### src/rtl/cpu_seg_display.sv
// cpu_seg_display
// Shows one of five CPU values on an 8-digit multiplexed 7-segment display.
// The value is shown in hex or in decimal. Decimal uses an iterative
// shift-add-3 (double-dabble) binary-to-BCD converter.
//
// Ports
//   clk                 system clock
//   rst                 asynchronous reset, active low
//   led_data_in         CPU syscall display value
//   total_cycles        CPU cycle counter
//   condi_branch_num    taken conditional branch counter
//   uncondi_branch_num  unconditional jump counter
//   bubble_num          load-use bubble counter
//   disp_sel            source select (0..4 as listed above, 5..7 show 0)
//   hex_mode            1 = hex, 0 = decimal
//   seg                 active-low cathodes, [7]=dp, [6:0]=g..a
//   an                  active-low anodes, bit 0 = rightmost digit
//   conv_busy           high while the converter is shifting
//
// Converter states
//   state   | meaning
//   S_IDLE  | snapshot source and mode, clear BCD accumulator
//   S_SHIFT | 32 add-3/shift steps (decimal only)
//   S_LOAD  | publish the result to the digit register
module cpu_seg_display #(
  parameter int SCAN_DIV = 100000,
  parameter int DIV_BITS = 17
) (
  input  logic        clk,
  input  logic        rst,
  input  logic [31:0] led_data_in,
  input  logic [31:0] total_cycles,
  input  logic [31:0] condi_branch_num,
  input  logic [31:0] uncondi_branch_num,
  input  logic [31:0] bubble_num,
  input  logic [2:0]  disp_sel,
  input  logic        hex_mode,
  output logic [7:0]  seg,
  output logic [7:0]  an,
  output logic        conv_busy
);

  typedef enum logic [1:0] {S_IDLE, S_SHIFT, S_LOAD} state_e;

  localparam logic [DIV_BITS-1:0] DIV_TC = DIV_BITS'(SCAN_DIV - 1);

  state_e        state_q, state_d;
  logic [31:0]   snap_q, snap_d;
  logic [39:0]   bcd_q, bcd_d;
  logic [39:0]   bcd_adj;
  logic [4:0]    cnt_q, cnt_d;
  logic          hex_q, hex_d;
  logic [31:0]   digits_q, digits_d;
  logic          ovf_q, ovf_d;
  logic [31:0]   src;

  logic [DIV_BITS-1:0] div_q, div_d;
  logic [2:0]    idx_q, idx_d;
  logic [7:0]    seg_q, seg_d;
  logic [7:0]    an_q, an_d;
  logic [3:0]    nib;
  logic [31:0]   upper;
  logic          blank;

  function automatic logic [6:0] hex_font(input logic [3:0] n);
    case (n)
      4'h0: hex_font = 7'h40;
      4'h1: hex_font = 7'h79;
      4'h2: hex_font = 7'h24;
      4'h3: hex_font = 7'h30;
      4'h4: hex_font = 7'h19;
      4'h5: hex_font = 7'h12;
      4'h6: hex_font = 7'h02;
      4'h7: hex_font = 7'h78;
      4'h8: hex_font = 7'h00;
      4'h9: hex_font = 7'h10;
      4'hA: hex_font = 7'h08;
      4'hB: hex_font = 7'h03;
      4'hC: hex_font = 7'h46;
      4'hD: hex_font = 7'h21;
      4'hE: hex_font = 7'h06;
      default: hex_font = 7'h0E;
    endcase
  endfunction

  always_comb begin
    src = 32'h0;
    case (disp_sel)
      3'd0: src = led_data_in;
      3'd1: src = total_cycles;
      3'd2: src = condi_branch_num;
      3'd3: src = uncondi_branch_num;
      3'd4: src = bubble_num;
      default: src = 32'h0;
    endcase
  end

  always_comb begin
    bcd_adj = bcd_q;
    for (int i = 0; i < 10; i++) begin
      if (bcd_q[4*i +: 4] >= 4'd5) bcd_adj[4*i +: 4] = bcd_q[4*i +: 4] + 4'd3;
    end
  end

  always_comb begin
    state_d  = state_q;
    snap_d   = snap_q;
    bcd_d    = bcd_q;
    cnt_d    = cnt_q;
    hex_d    = hex_q;
    digits_d = digits_q;
    ovf_d    = ovf_q;
    case (state_q)
      S_IDLE: begin
        snap_d  = src;
        bcd_d   = 40'h0;
        cnt_d   = 5'd0;
        hex_d   = hex_mode;
        state_d = hex_mode ? S_LOAD : S_SHIFT;
      end
      S_SHIFT: begin
        // Adjust and shift happen in one step on the concatenated register.
        {bcd_d, snap_d} = {bcd_adj, snap_q} << 1;
        cnt_d = cnt_q + 5'd1;
        if (cnt_q == 5'd31) state_d = S_LOAD;
      end
      S_LOAD: begin
        if (hex_q) begin
          digits_d = snap_q;
          ovf_d    = 1'b0;
        end else begin
          digits_d = bcd_q[31:0];
          ovf_d    = (bcd_q[39:32] != 8'h0);
        end
        state_d = S_IDLE;
      end
      default: state_d = S_IDLE;
    endcase
  end

  always_comb begin
    div_d = div_q + DIV_BITS'(1);
    idx_d = idx_q;
    if (div_q == DIV_TC) begin
      div_d = '0;
      idx_d = idx_q + 3'd1;
    end
  end

  always_comb begin
    nib   = digits_q[{idx_q, 2'b00} +: 4];
    // Digits at and above the current index, used for leading-zero blanking.
    upper = digits_q >> {idx_q, 2'b00};
    blank = !hex_q && (idx_q != 3'd0) && (upper == 32'h0);
    seg_d = {~((idx_q == 3'd7) && ovf_q), blank ? 7'h7F : hex_font(nib)};
    an_d  = ~(8'b1 << idx_q);
  end

  always_ff @(posedge clk or negedge rst) begin
    if (!rst) begin
      state_q  <= S_IDLE;
      snap_q   <= 32'h0;
      bcd_q    <= 40'h0;
      cnt_q    <= 5'd0;
      hex_q    <= 1'b0;
      digits_q <= 32'h0;
      ovf_q    <= 1'b0;
      div_q    <= '0;
      idx_q    <= 3'd0;
      seg_q    <= 8'hFF;
      an_q     <= 8'hFF;
    end else begin
      state_q  <= state_d;
      snap_q   <= snap_d;
      bcd_q    <= bcd_d;
      cnt_q    <= cnt_d;
      hex_q    <= hex_d;
      digits_q <= digits_d;
      ovf_q    <= ovf_d;
      div_q    <= div_d;
      idx_q    <= idx_d;
      seg_q    <= seg_d;
      an_q     <= an_d;
    end
  end

  assign seg       = seg_q;
  assign an        = an_q;
  assign conv_busy = (state_q == S_SHIFT);

endmodule

### config.mk
export PLATFORM = asap7
export DESIGN_NAME = cpu_seg_display
export DESIGN_NICKNAME = d
export VERILOG_FILES = /design/src/rtl/cpu_seg_display.sv
export SDC_FILE = /design/constraint.sdc
export NUM_CORES = 1
export LEC_CHECK = 0
export ABC_AREA = 0
export BUFFER_PORTS_ARGS = -buffer_cell BUFx4_ASAP7_75t_R
export CAP_MARGIN = 10
export CORE_ASPECT_RATIO = 1.75
export CORE_MARGIN = 1.5
export CORE_UTILIZATION = 60
export CORNER = BC
export CTS_BUF_LIST = BUFx4_ASAP7_75t_R BUFx8_ASAP7_75t_R
export DETAILED_ROUTE_END_ITERATION = 8
export PLACE_DENSITY = 0.82
export SYNTH_ARGS = -nofsm -noshare
export SYNTH_HDL_FRONTEND = slang
export SYNTH_SLANG_ARGS = --single-unit
### constraint.sdc
# times in ps, capacitances in fF
create_clock -name clk -period 413 [get_ports clk]
set_input_delay 61.95 -clock clk [delete_from_list [all_inputs] [get_ports clk]]
set_output_delay 61.95 -clock clk [all_outputs]
set_load 3 [all_outputs]
==> run_results.csv, run 1 <==
group,metric,value,unit
cts,cts-resized-gates,0,
worst_setup_path,r2r_setup_slack,102,ps
cts,hold_buffers,0,
power_and_ir_drop,power.switching,732.5,uW
cells_and_area,fin_area,166.2,um2
route,drt-total-wl,3048,um
worst_setup_path,crit_slowest_cell,"DFFASRHQNx1",
route,antenna_left,0,
global_route,track_usage,0.1115,
logic_synthesis,synth_comb_area_leader,"compound AO/OA/AOI/OAI gates",
timing,finalHoldViolations,0,
cts,clk_pin_slew,13,ps
power_and_ir_drop,p_seq_frac,0.369,
die,coreArea,224.6,um2
logic_synthesis,synth-seq-cells,149,
logic_synthesis,yosys.area_share.simple,0.1713,
cts,cts_tree,"built",
worst_setup_path,cpPeakStageDelay,75,ps
timing,hold_ws,15.31,ps
power_and_ir_drop,pwr-share-clk,0.217,
die,die_area,332.3,um2
route,via_per_inst,7.256,
power_and_ir_drop,power.static_leakage,87.33,nW
power_and_ir_drop,power.internal,1.288,mW
worst_setup_path,crit_type,"register to register",
worst_setup_path,startpoint_type,"register",
route,drt_iter0_drc,196,
worst_setup_path,end_kind,"register",
timing,fin_crit,311.3,ps
route,first_pass_iters,4,
timing,fin_skew,4.889,ps
cells_and_area,syn_to_final_growth,21.01,%
power_and_ir_drop,comb_power_share,0.413,
power_and_ir_drop,ir_drop,4.245,mV
global_route,grt_pass1_vias,9692,
logic_synthesis,synthesis.area,137.4,um2
placed_design,placed_area,161.9,um2
cells_and_area,fin_cells,1463,
cts,cts.sink_count,149,
timing,final.setup.tns,0,ps
route,routedWlPerCell,2.083,um
cts,cts_root_buf,"BUFx4",
timing,worst_slew_pin_slew,257.9,ps
power_and_ir_drop,total_power,2.020,mW
power_and_ir_drop,power_density,12150,mW/mm2
placed_design,hpwl,2350,um
route,drc_errors,0,
die,die_w,14.44,um
cells_and_area,drive_above_1_share,0.3144,
placed_design,gp_congestion,0.5635,
global_route,grt_pass1_wl,4878,um
cells_and_area,final_cell_mix,"BUFx4 (183), AO21x1 (155), DFFASRHQNx1 (149), TIEHIx1 (149), INVx1 (124)",
cells_and_area,nets,1470,
logic_synthesis,synth_cells,1024,
logic_synthesis,synth_compound_area_frac,0.3110,
cts,numCtsBuffers,17,
die,die_height,23.02,um
cts,cts.htree.levels,4,
cells_and_area,num_antenna_cells,0,
timing,fmax,3212,MHz
timing,final-setup-viol-count,0,
placed_design,port_buffers,182,
cts,clockBufferDepth,2,
logic_synthesis,synth_ff_type,"DFFASRHQNx1",
die,start_util,0.6116,
logic_synthesis,ys_async_sr_fraction,1.000,
power_and_ir_drop,netSwitchingFraction,0.3626,
logic_synthesis,ys_seq_area_frac,0.4112,
placed_design,dp.cells,1431,
global_route,grt_max_degree,91,
logic_synthesis,avgSynthCellArea,0.1341,um2
timing,slew_viol_final,0,
cells_and_area,n_fill_cell,1164,
route,vias,10620,
die,rows,73,
cts,clk_latency,61,ps
logic_synthesis,ys_types,36,
worst_setup_path,critical_path_required,457,ps
logic_synthesis,yosys_warnings,1,
worst_setup_path,crit_path_max_fanout,14,
cells_and_area,final_common_cell,"BUFx4",
cts,cts_setup_buffers,0,
die,top_level_ports,183,
logic_synthesis,synth_xor_area_frac,0.02229,
logic_synthesis,synth_fa_ha_area_frac,0.0009553,
worst_setup_path,arrival,356,ps
timing,timing.final.crit_share,0.7539,
worst_setup_path,crit_chain,"INVx1 -> NAND2x1 -> OAI22x1 -> AOI221x1 -> AND3x1 -> OA211x2 -> AO221x1",
timing,slew_headroom,0.1940,
job,maxCapViolCount,0,
global_route,grt_overflow_total,0,
timing,rsz0062_at_grt,"false",
worst_hold_path,worstHoldPathType,"primary input to async pin",
run_status,status,"finished clean",
==> power by group through the flow <==
stage / clock, mW / combinational, mW / sequential, mW
2_1_floorplan: 0 / 0.713 / 0.712
6_report: 0.439 / 0.835 / 0.746
5_1_grt: 0.459 / 0.872 / 0.755
3_5_place_dp: 0 / 0.830 / 0.755
4_1_cts: 0.441 / 0.832 / 0.745
3_3_place_gp: 0 / 0.822 / 0.753
==> worst paths after layout <==
path	start	cells after the start	to
max in group asynchronous	rst	2	cnt_q[0]
worst min-delay path	rst	1	bcd_q[24]
worst max-delay path	idx_q[1]	7	seg[5]
worst max register to register	idx_q[1]	7	seg[5]
min in group clk	hex_mode	3	hex_q
worst min register to register	snap_q[0]	1	snap_q[0]
==> stage by stage <==
stage	utilization	setup WS, ps
after floorplan	-	128.6
after global placement	0.7208	107.9
after detailed placement	0.7208	107.6
after CTS	0.7401	107.0
after global routing	0.7401	94.68
final	0.7401	101.7
==> registers in the layout, indices dropped and copies added (netlist names) <==
name      count
seg           8
digits_q     32
snap_q       32
hex_q         1
ovf_q         1
div_q        17
cnt_q         5
state_q       2
an            8
idx_q         3
bcd_q        40
==> cell families after synthesis <==
group,count (synthesis)
xor gates and xnor gates,19
and+or+nand+nor,259
other,1
DFF,149
AOI/OAI and AO/OA,389
adders and majority gates,1
buffers and inverters,206
==> metal layers <==
layer,wire length (um),part of all wire,track usage,vias to the layer above
M5,46,0.015,0.02009,0
M4,442,0.15,0.06643,43
M1,-,-,-,4060
M6,0,0,0,0
M3,1640,0.54,0.2458,750
M7,0,0,0,-
M2,919,0.30,0.2113,5762
==> synth_stat cells, types with 5 or more instances <==
library cell,count,area share
AND2x2,47,0.030
AND3x1,27,0.017
AND4x1,18,0.013
AO21x1,155,0.099
AO222x2,16,0.020
AO22x1,39,0.037
AO32x1,41,0.035
BUFx2,80,0.042
DFFASRHQNx1,149,0.41
INVx1,125,0.040
NAND2x1,86,0.055
NOR2x1,22,0.014
OA211x2,64,0.054
OA21x2,27,0.020
OAI21x1,23,0.020
OAI22x1,14,0.015
OR2x2,6,0.0038
OR3x1,37,0.024
XNOR2x2,13,0.015
XOR2x2,5,0.0058
==> worst max-delay path: cells and delay by family, from the launching register on <==
kind            cells  cell delay [ps]
simple gates        2               68
buf+inv             1               37
flops               1               75
compound gates      4              113
==> area by class of cell <==
| cell class | instances | area, um2 | area share |
|---|---|---|---|
| clock buffer | 20 | 3.426 | 0.02061 |
| sequential | 149 | 56.48 | 0.3398 |
| multi-input combinational | 668 | 69.44 | 0.4178 |
| tap | 146 | 4.257 | 0.02561 |
| clock inverter | 12 | 0.9185 | 0.005526 |
| timing repair buffer | 194 | 19.68 | 0.1184 |
| inverter | 125 | 5.482 | 0.03298 |
| tie | 149 | 6.517 | 0.03921 |
Note: power is estimated with default switching activity, not from simulation.
==> run 2: changes to the inputs <==
CORE_UTILIZATION = 53   (was 60)
PLACE_DENSITY = 0.77   (was 0.82)
clock period = 280 ps   (was 413 ps; I/O delays follow)
==> run_results.csv, run 2 (synthesis results as in run 1) <==
group,metric,value,unit
cells_and_area,fin_cells,1491,
cells_and_area,largest_reg_flops,40,
cells_and_area,nets,1488,
cts,cts_tree,"built",
global_route,grt_pass1_wl,5012,um
placed_design,port_buffers,182,
timing,fmax,3707,MHz
cells_and_area,drive_above_1_share,0.3236,
timing,rsz0062_at_grt,"false",
timing,timing.final.crit_share,0.9634,
cells_and_area,reg.largest.list,"bcd_q (40), digits_q (32), snap_q (32)",
global_route,top_usage_layer,"M3",
worst_setup_path,critical_path_required,238,ps
worst_setup_path,crit_path_max_fanout,13,
timing,fin_crit,269.8,ps
power_and_ir_drop,power.switching,1.086,mW
worst_setup_path,crit_family,"buffers and inverters",
global_route,grt_pass1_vias,9990,
die,die_area,368.5,um2
timing,final-setup-viol-count,0,
cells_and_area,n_fill_cell,1326,
power_and_ir_drop,p_seq_frac,0.364,
power_and_ir_drop,ir_drop,5.486,mV
global_route,grt_max_degree,69,
timing,slew_headroom,0.4338,
timing,worst_slew_pin_slew,181.2,ps
worst_setup_path,arrival,228,ps
cts,clk_pin_slew,15,ps
worst_setup_path,startpoint_type,"register",
global_route,grt_overflow_total,0,
power_and_ir_drop,power.internal,1.896,mW
worst_setup_path,path_buf_inv,2,
cells_and_area,final_common_cell,"BUFx4",
global_route,globalRoutem2Util,0.1943,
route,antenna_left,0,
worst_setup_path,cpPeakStageDelay,71,ps
route,via_per_inst,7.149,
worst_setup_path,end_kind,"output port",
cells_and_area,final_cell_mix,"BUFx4 (186), AO21x1 (155), DFFASRHQNx1 (149), TIEHIx1 (149), INVx1 (124)",
worst_setup_path,crit_slowest_cell,"DFFASRHQNx1",
timing,slew_viol_final,0,
cts,cts_root_buf,"BUFx4",
die,rows,78,
power_and_ir_drop,power_density,17700,mW/mm2
cts,hold_buffers,0,
worst_hold_path,worstHoldPathType,"primary input to async pin",
cts,clockBufferDepth,2,
job,maxCapViolCount,0,
placed_design,dp.cells,1459,
route,drt-total-wl,3139,um
cells_and_area,multi_input_area,69.44,um2
route,routedWlPerCell,2.105,um
die,start_util,0.5368,
timing,fin_skew,4.395,ps
timing,finalHoldViolations,0,
worst_setup_path,crit_chain,"NAND2x1 -> INVx1 -> BUFx4",
cells_and_area,syn_to_final_growth,22.60,%
power_and_ir_drop,power.static_leakage,90.03,nW
cells_and_area,regMostFlops,"bcd_q",
route,first_pass_iters,4,
run_status,status,"finished clean",
route,drc_errors,0,
placed_design,gp_congestion,0.5557,
die,coreArea,255.9,um2
timing,final.setup.tns,0,ps
global_route,track_usage,0.1036,
cts,clk_latency,60,ps
cts,cts.sink_count,149,
route,vias,10660,
power_and_ir_drop,pwr-share-clk,0.217,
global_route,use_m4,0.06035,
placed_design,hpwl,2428,um
worst_setup_path,crit_type,"register to output port",
die,die_w,15.17,um
cts,numCtsBuffers,17,
die,die_height,24.30,um
power_and_ir_drop,comb_power_share,0.420,
route,drt_iter0_drc,278,
cts,cts.htree.levels,4,
global_route,use_m3,0.2308,
cells_and_area,num_antenna_cells,0,
power_and_ir_drop,netSwitchingFraction,0.3642,
cts,cts-resized-gates,0,
cells_and_area,seqCellArea,56.48,um2
die,top_level_ports,183,
cts,cts_setup_buffers,0,
## run 2: cell count changes in the layout (fill, tap and decap cells not counted)
| cell | delta |
|---|---|
| BUFx3 | +12 |
| BUFx4 | +3 |
| BUFx6f | +6 |
| BUFx8 | -2 |
| INVx2 | -2 |
| INVx3 | -2 |
| INVx4 | +2 |
| INVx5 | +1 |
## run 2: stage by stage
step                worst slack [ps]  total power [mW]  hold slack (ps)  utilization  cell area [um2]
floorplan                      1.717             2.103            16.21            -            143.8
global placement               17.26             2.329            37.40       0.6413            164.1
detailed placement             15.76             2.343            38.22       0.6413            164.1
CTS                            9.886             2.984            3.517       0.6581            168.4
global route                   3.222             3.081            2.268       0.6581            168.4
finish                         10.24             2.981            5.497       0.6581            168.4
## run 2: worst register-to-register path, delay by kind of cell (launching register included)
kind | cells | stage delay, ps
DFF | 1 | 49
xor gates and xnor gates | 1 | 11
and+or+nand+nor | 6 | 195
## run 2: path summary, 6_finish.rpt
path,startpoint,to,slack (ps),cells after the start
worst min-delay path,rst,div_q[16],5,1
worst max register to register,div_q[2],div_q[16],13,7
worst min register to register,snap_q[0],snap_q[0],38,1
worst max-delay path,state_q[1],conv_busy,10,3
max in group asynchronous,rst,state_q[1],189,2
min in group clk,hex_mode,hex_q,13,3
## run 2: per-layer routing
| metal | up-vias | wire length (um) |
|---|---|---|
| M1 | 4096 | - |
| M2 | 5828 | 960 |
| M3 | 687 | 1669 |
| M4 | 48 | 467 |
| M5 | 0 | 41 |
| M6 | 0 | 0 |
| M7 | - | 0 |
## run 2: layout make-up
type,instances,area share
Clock inverter,11,0.005541
Tap cell,156,0.02701
Inverter,125,0.03255
Multi-Input combinational cell,668,0.4124
Tie cell,149,0.03870
Sequential cell,149,0.3354
Clock buffer,21,0.02009
Timing Repair Buffer,212,0.1283
## run 2: power groups by stage
stage,logic (mW),registers (mW),clock network [mW]
final,1.25,1.08,0.646
after global routing,1.31,1.10,0.675
after CTS,1.25,1.08,0.652
after detailed placement,1.25,1.10,0
after global placement,1.23,1.10,0
after floorplan,1.05,1.05,0
==> run 3: changes to the inputs <==
ABC_AREA = 1   (was 0)
CORE_UTILIZATION = 54   (was 53)
GPL_TIMING_DRIVEN = 0   (was not set)
PLACE_DENSITY = 0.78   (was 0.77)
==> run_results.csv, run 3 <==
group,metric,value,unit
global_route,grt_pass1_wl,5748,um
logic_synthesis,synth_ff_type,"DFFASRHQNx1",
timing,timing.final.crit_share,0.9433,
logic_synthesis,ys_seq_area_frac,0.3851,
global_route,track_usage,0.1184,
cells_and_area,syn_to_final_growth,23.80,%
die,rows,80,
worst_setup_path,cp-startpoint,"state_q[1]",
cts,clk_latency,49,ps
power_and_ir_drop,ir_drop,5.574,mV
worst_setup_path,timing.rr.start,"idx_q[0]",
timing,slew_headroom,0.7094,
global_route,grt_max_degree,150,
timing,fmax,3786,MHz
cts,cts.htree.levels,4,
cts,numCtsBuffers,17,
cells_and_area,final_cell_mix,"BUFx4 (183), INVx1 (172), DFFASRHQNx1 (149), TIEHIx1 (149), NAND2x1 (146)",
logic_synthesis,yosysTopAreaCell,"DFFASRHQNx1",
logic_synthesis,synthesis.area,146.7,um2
power_and_ir_drop,comb_power_share,0.483,
power_and_ir_drop,power_density,18830,mW/mm2
cells_and_area,regMostFlops,"bcd_q",
logic_synthesis,synthTopCellsByCount,"INVx1 (172), DFFASRHQNx1 (149), NAND2x1 (146), AO21x1 (95), OAI21x1 (70)",
timing,hold_ws,3.652,ps
route,vias,11390,
logic_synthesis,synth_top_area_frac,0.3851,
logic_synthesis,avgSynthCellArea,0.1322,um2
power_and_ir_drop,power.switching,1.454,mW
timing,rsz0062_at_grt,"false",
cells_and_area,nets,1626,
cts,cts.sink_count,149,
cells_and_area,num_antenna_cells,0,
power_and_ir_drop,p_seq_frac,0.319,
route,first_pass_iters,6,
cells_and_area,reg.largest.list,"bcd_q (40), digits_q (32), snap_q (32)",
worst_setup_path,startpoint_type,"register",
cells_and_area,multi_input_area,76.50,um2
die,start_util,0.5468,
logic_synthesis,synth_area_leaders,"DFFASRHQNx1 (39%), NAND2x1 (8.7%), AO21x1 (5.7%), OAI21x1 (5.6%), AO22x1 (5.4%)",
worst_setup_path,crit_path_max_fanout,10,
timing,fin_skew,3.877,ps
cells_and_area,n_fill_cell,1459,
worst_hold_path,hp-start,"hex_mode",
logic_synthesis,ys_types,38,
worst_setup_path,end_kind,"output port",
route,via_per_inst,6.980,
die,coreArea,268.3,um2
cts,clockBufferDepth,2,
cts,cts_tree,"built",
logic_synthesis,synth_cells,1110,
placed_design,hpwl,3180,um
placed_design,gp_congestion,0.6186,
logic_synthesis,synth.most_common_cell,"INVx1",
cells_and_area,drive_above_1_share,0.2575,
cts,cts_root_buf,"BUFx8",
global_route,grt_pass1_vias,10940,
route,routedWlPerCell,2.309,um
die,die_w,15.46,um
die,top_level_ports,183,
route,drt_iter0_drc,254,
cells_and_area,largest_reg_flops,40,
worst_setup_path,crit_type,"register to output port",
timing,final.setup.tns,0,ps
timing,finalHoldViolations,0,
route,antenna_left,0,
route,drt-total-wl,3769,um
timing,fin_crit,264.1,ps
timing,slew_viol_final,0,
worst_setup_path,critical_path_required,238,ps
die,die_height,24.80,um
power_and_ir_drop,netSwitchingFraction,0.4253,
logic_synthesis,synth-seq-cells,149,
timing,final-setup-viol-count,0,
cts,hold_buffers,0,
logic_synthesis,yosys_warnings,1,
global_route,grt_overflow_total,0,
job,maxCapViolCount,0,
run_status,status,"finished clean",
timing,worst_slew_pin_slew,93.00,ps
power_and_ir_drop,power.static_leakage,97.88,nW
worst_hold_path,worstHoldPathType,"primary input to register",
cells_and_area,seqCellArea,56.48,um2
route,drc_errors,0,
power_and_ir_drop,power.internal,1.965,mW
power_and_ir_drop,pwr-share-clk,0.198,
logic_synthesis,ys_async_sr_fraction,1.000,
die,die_area,383.4,um2
cells_and_area,final_common_cell,"BUFx4",
worst_setup_path,arrival,222,ps
placed_design,port_buffers,181,
cts,clk_pin_slew,12,ps
## run 3: routing by layer
layer	global-route usage	routed length [um]
M2	0.1808	1003
M3	0.2974	2212
M4	0.05993	447
M5	0.03070	105
M6	0	0
M7	0	0
## run 3: cells by family after synthesis
group                  Yosys count  synth area share
AO/OA/AOI/OAI                  388            0.3019
AND/OR/NAND/NOR                308            0.1952
buffers and inverters          242           0.09353
flip-flops                     149            0.3851
XOR/XNOR                        22           0.02405
other                            1         0.0002982
## run 3: power by group through the flow
| stage | sequential, mW | clock, mW | combinational [mW] |
|---|---|---|---|
| global placement | 1.10 | 0 | 1.62 |
| finish | 1.09 | 0.678 | 1.65 |
| global route | 1.10 | 0.707 | 1.72 |
| floorplan | 1.07 | 0 | 1.33 |
| CTS | 1.09 | 0.682 | 1.64 |
| detailed placement | 1.11 | 0 | 1.63 |
## run 3: worst paths after layout
kind / end / depth (start not counted) / slack (ps)
max in group asynchronous: bcd_q[32] / 3 / 170
hold reg to reg: div_q[0] / 0 / 36
setup / recovery: conv_busy / 4 / 16
hold / removal: state_q[0] / 2 / 4
min in group asynchronous: idx_q[1] / 1 / 7
setup reg to reg: seg[1] / 11 / 38
## run 3: area by class of cell
class / instances / area share
clock inverters: 7 / 0.002971
flip-flops and latches: 149 / 0.3110
plain buffers: 66 / 0.03236
repair buffers: 183 / 0.1053
multi-input cells: 718 / 0.4213
tie cells: 149 / 0.03589
inverters: 176 / 0.04320
clock buffers: 24 / 0.02232
well taps: 160 / 0.02569
## run 3: per-stage QoR
stage	util	setup WS (ps)	power (mW)	instance area (um2)	cells
2_1_floorplan	-	63.03	2.402	153.2	1258
3_3_place_gp	0.6572	43.40	2.720	176.3	1599
3_5_place_dp	0.6572	43.15	2.740	176.3	1599
4_1_cts	0.6743	5.382	3.412	180.9	1630
5_1_grt	0.6769	8.349	3.532	181.6	1632
6_report	0.6769	15.87	3.420	181.6	1632
## run 3: worst max-delay path: stages, from the launching register on
cell and delay (ps):
DFFASRHQNx1 51, INVx1 31, NOR2x2 24, BUFx2 35, BUFx4 30
## run 3: repair_timing
item	in CTS	in global routing
setup buffers	0	0
setup endpoints to repair	0	1
resized for setup	0	1
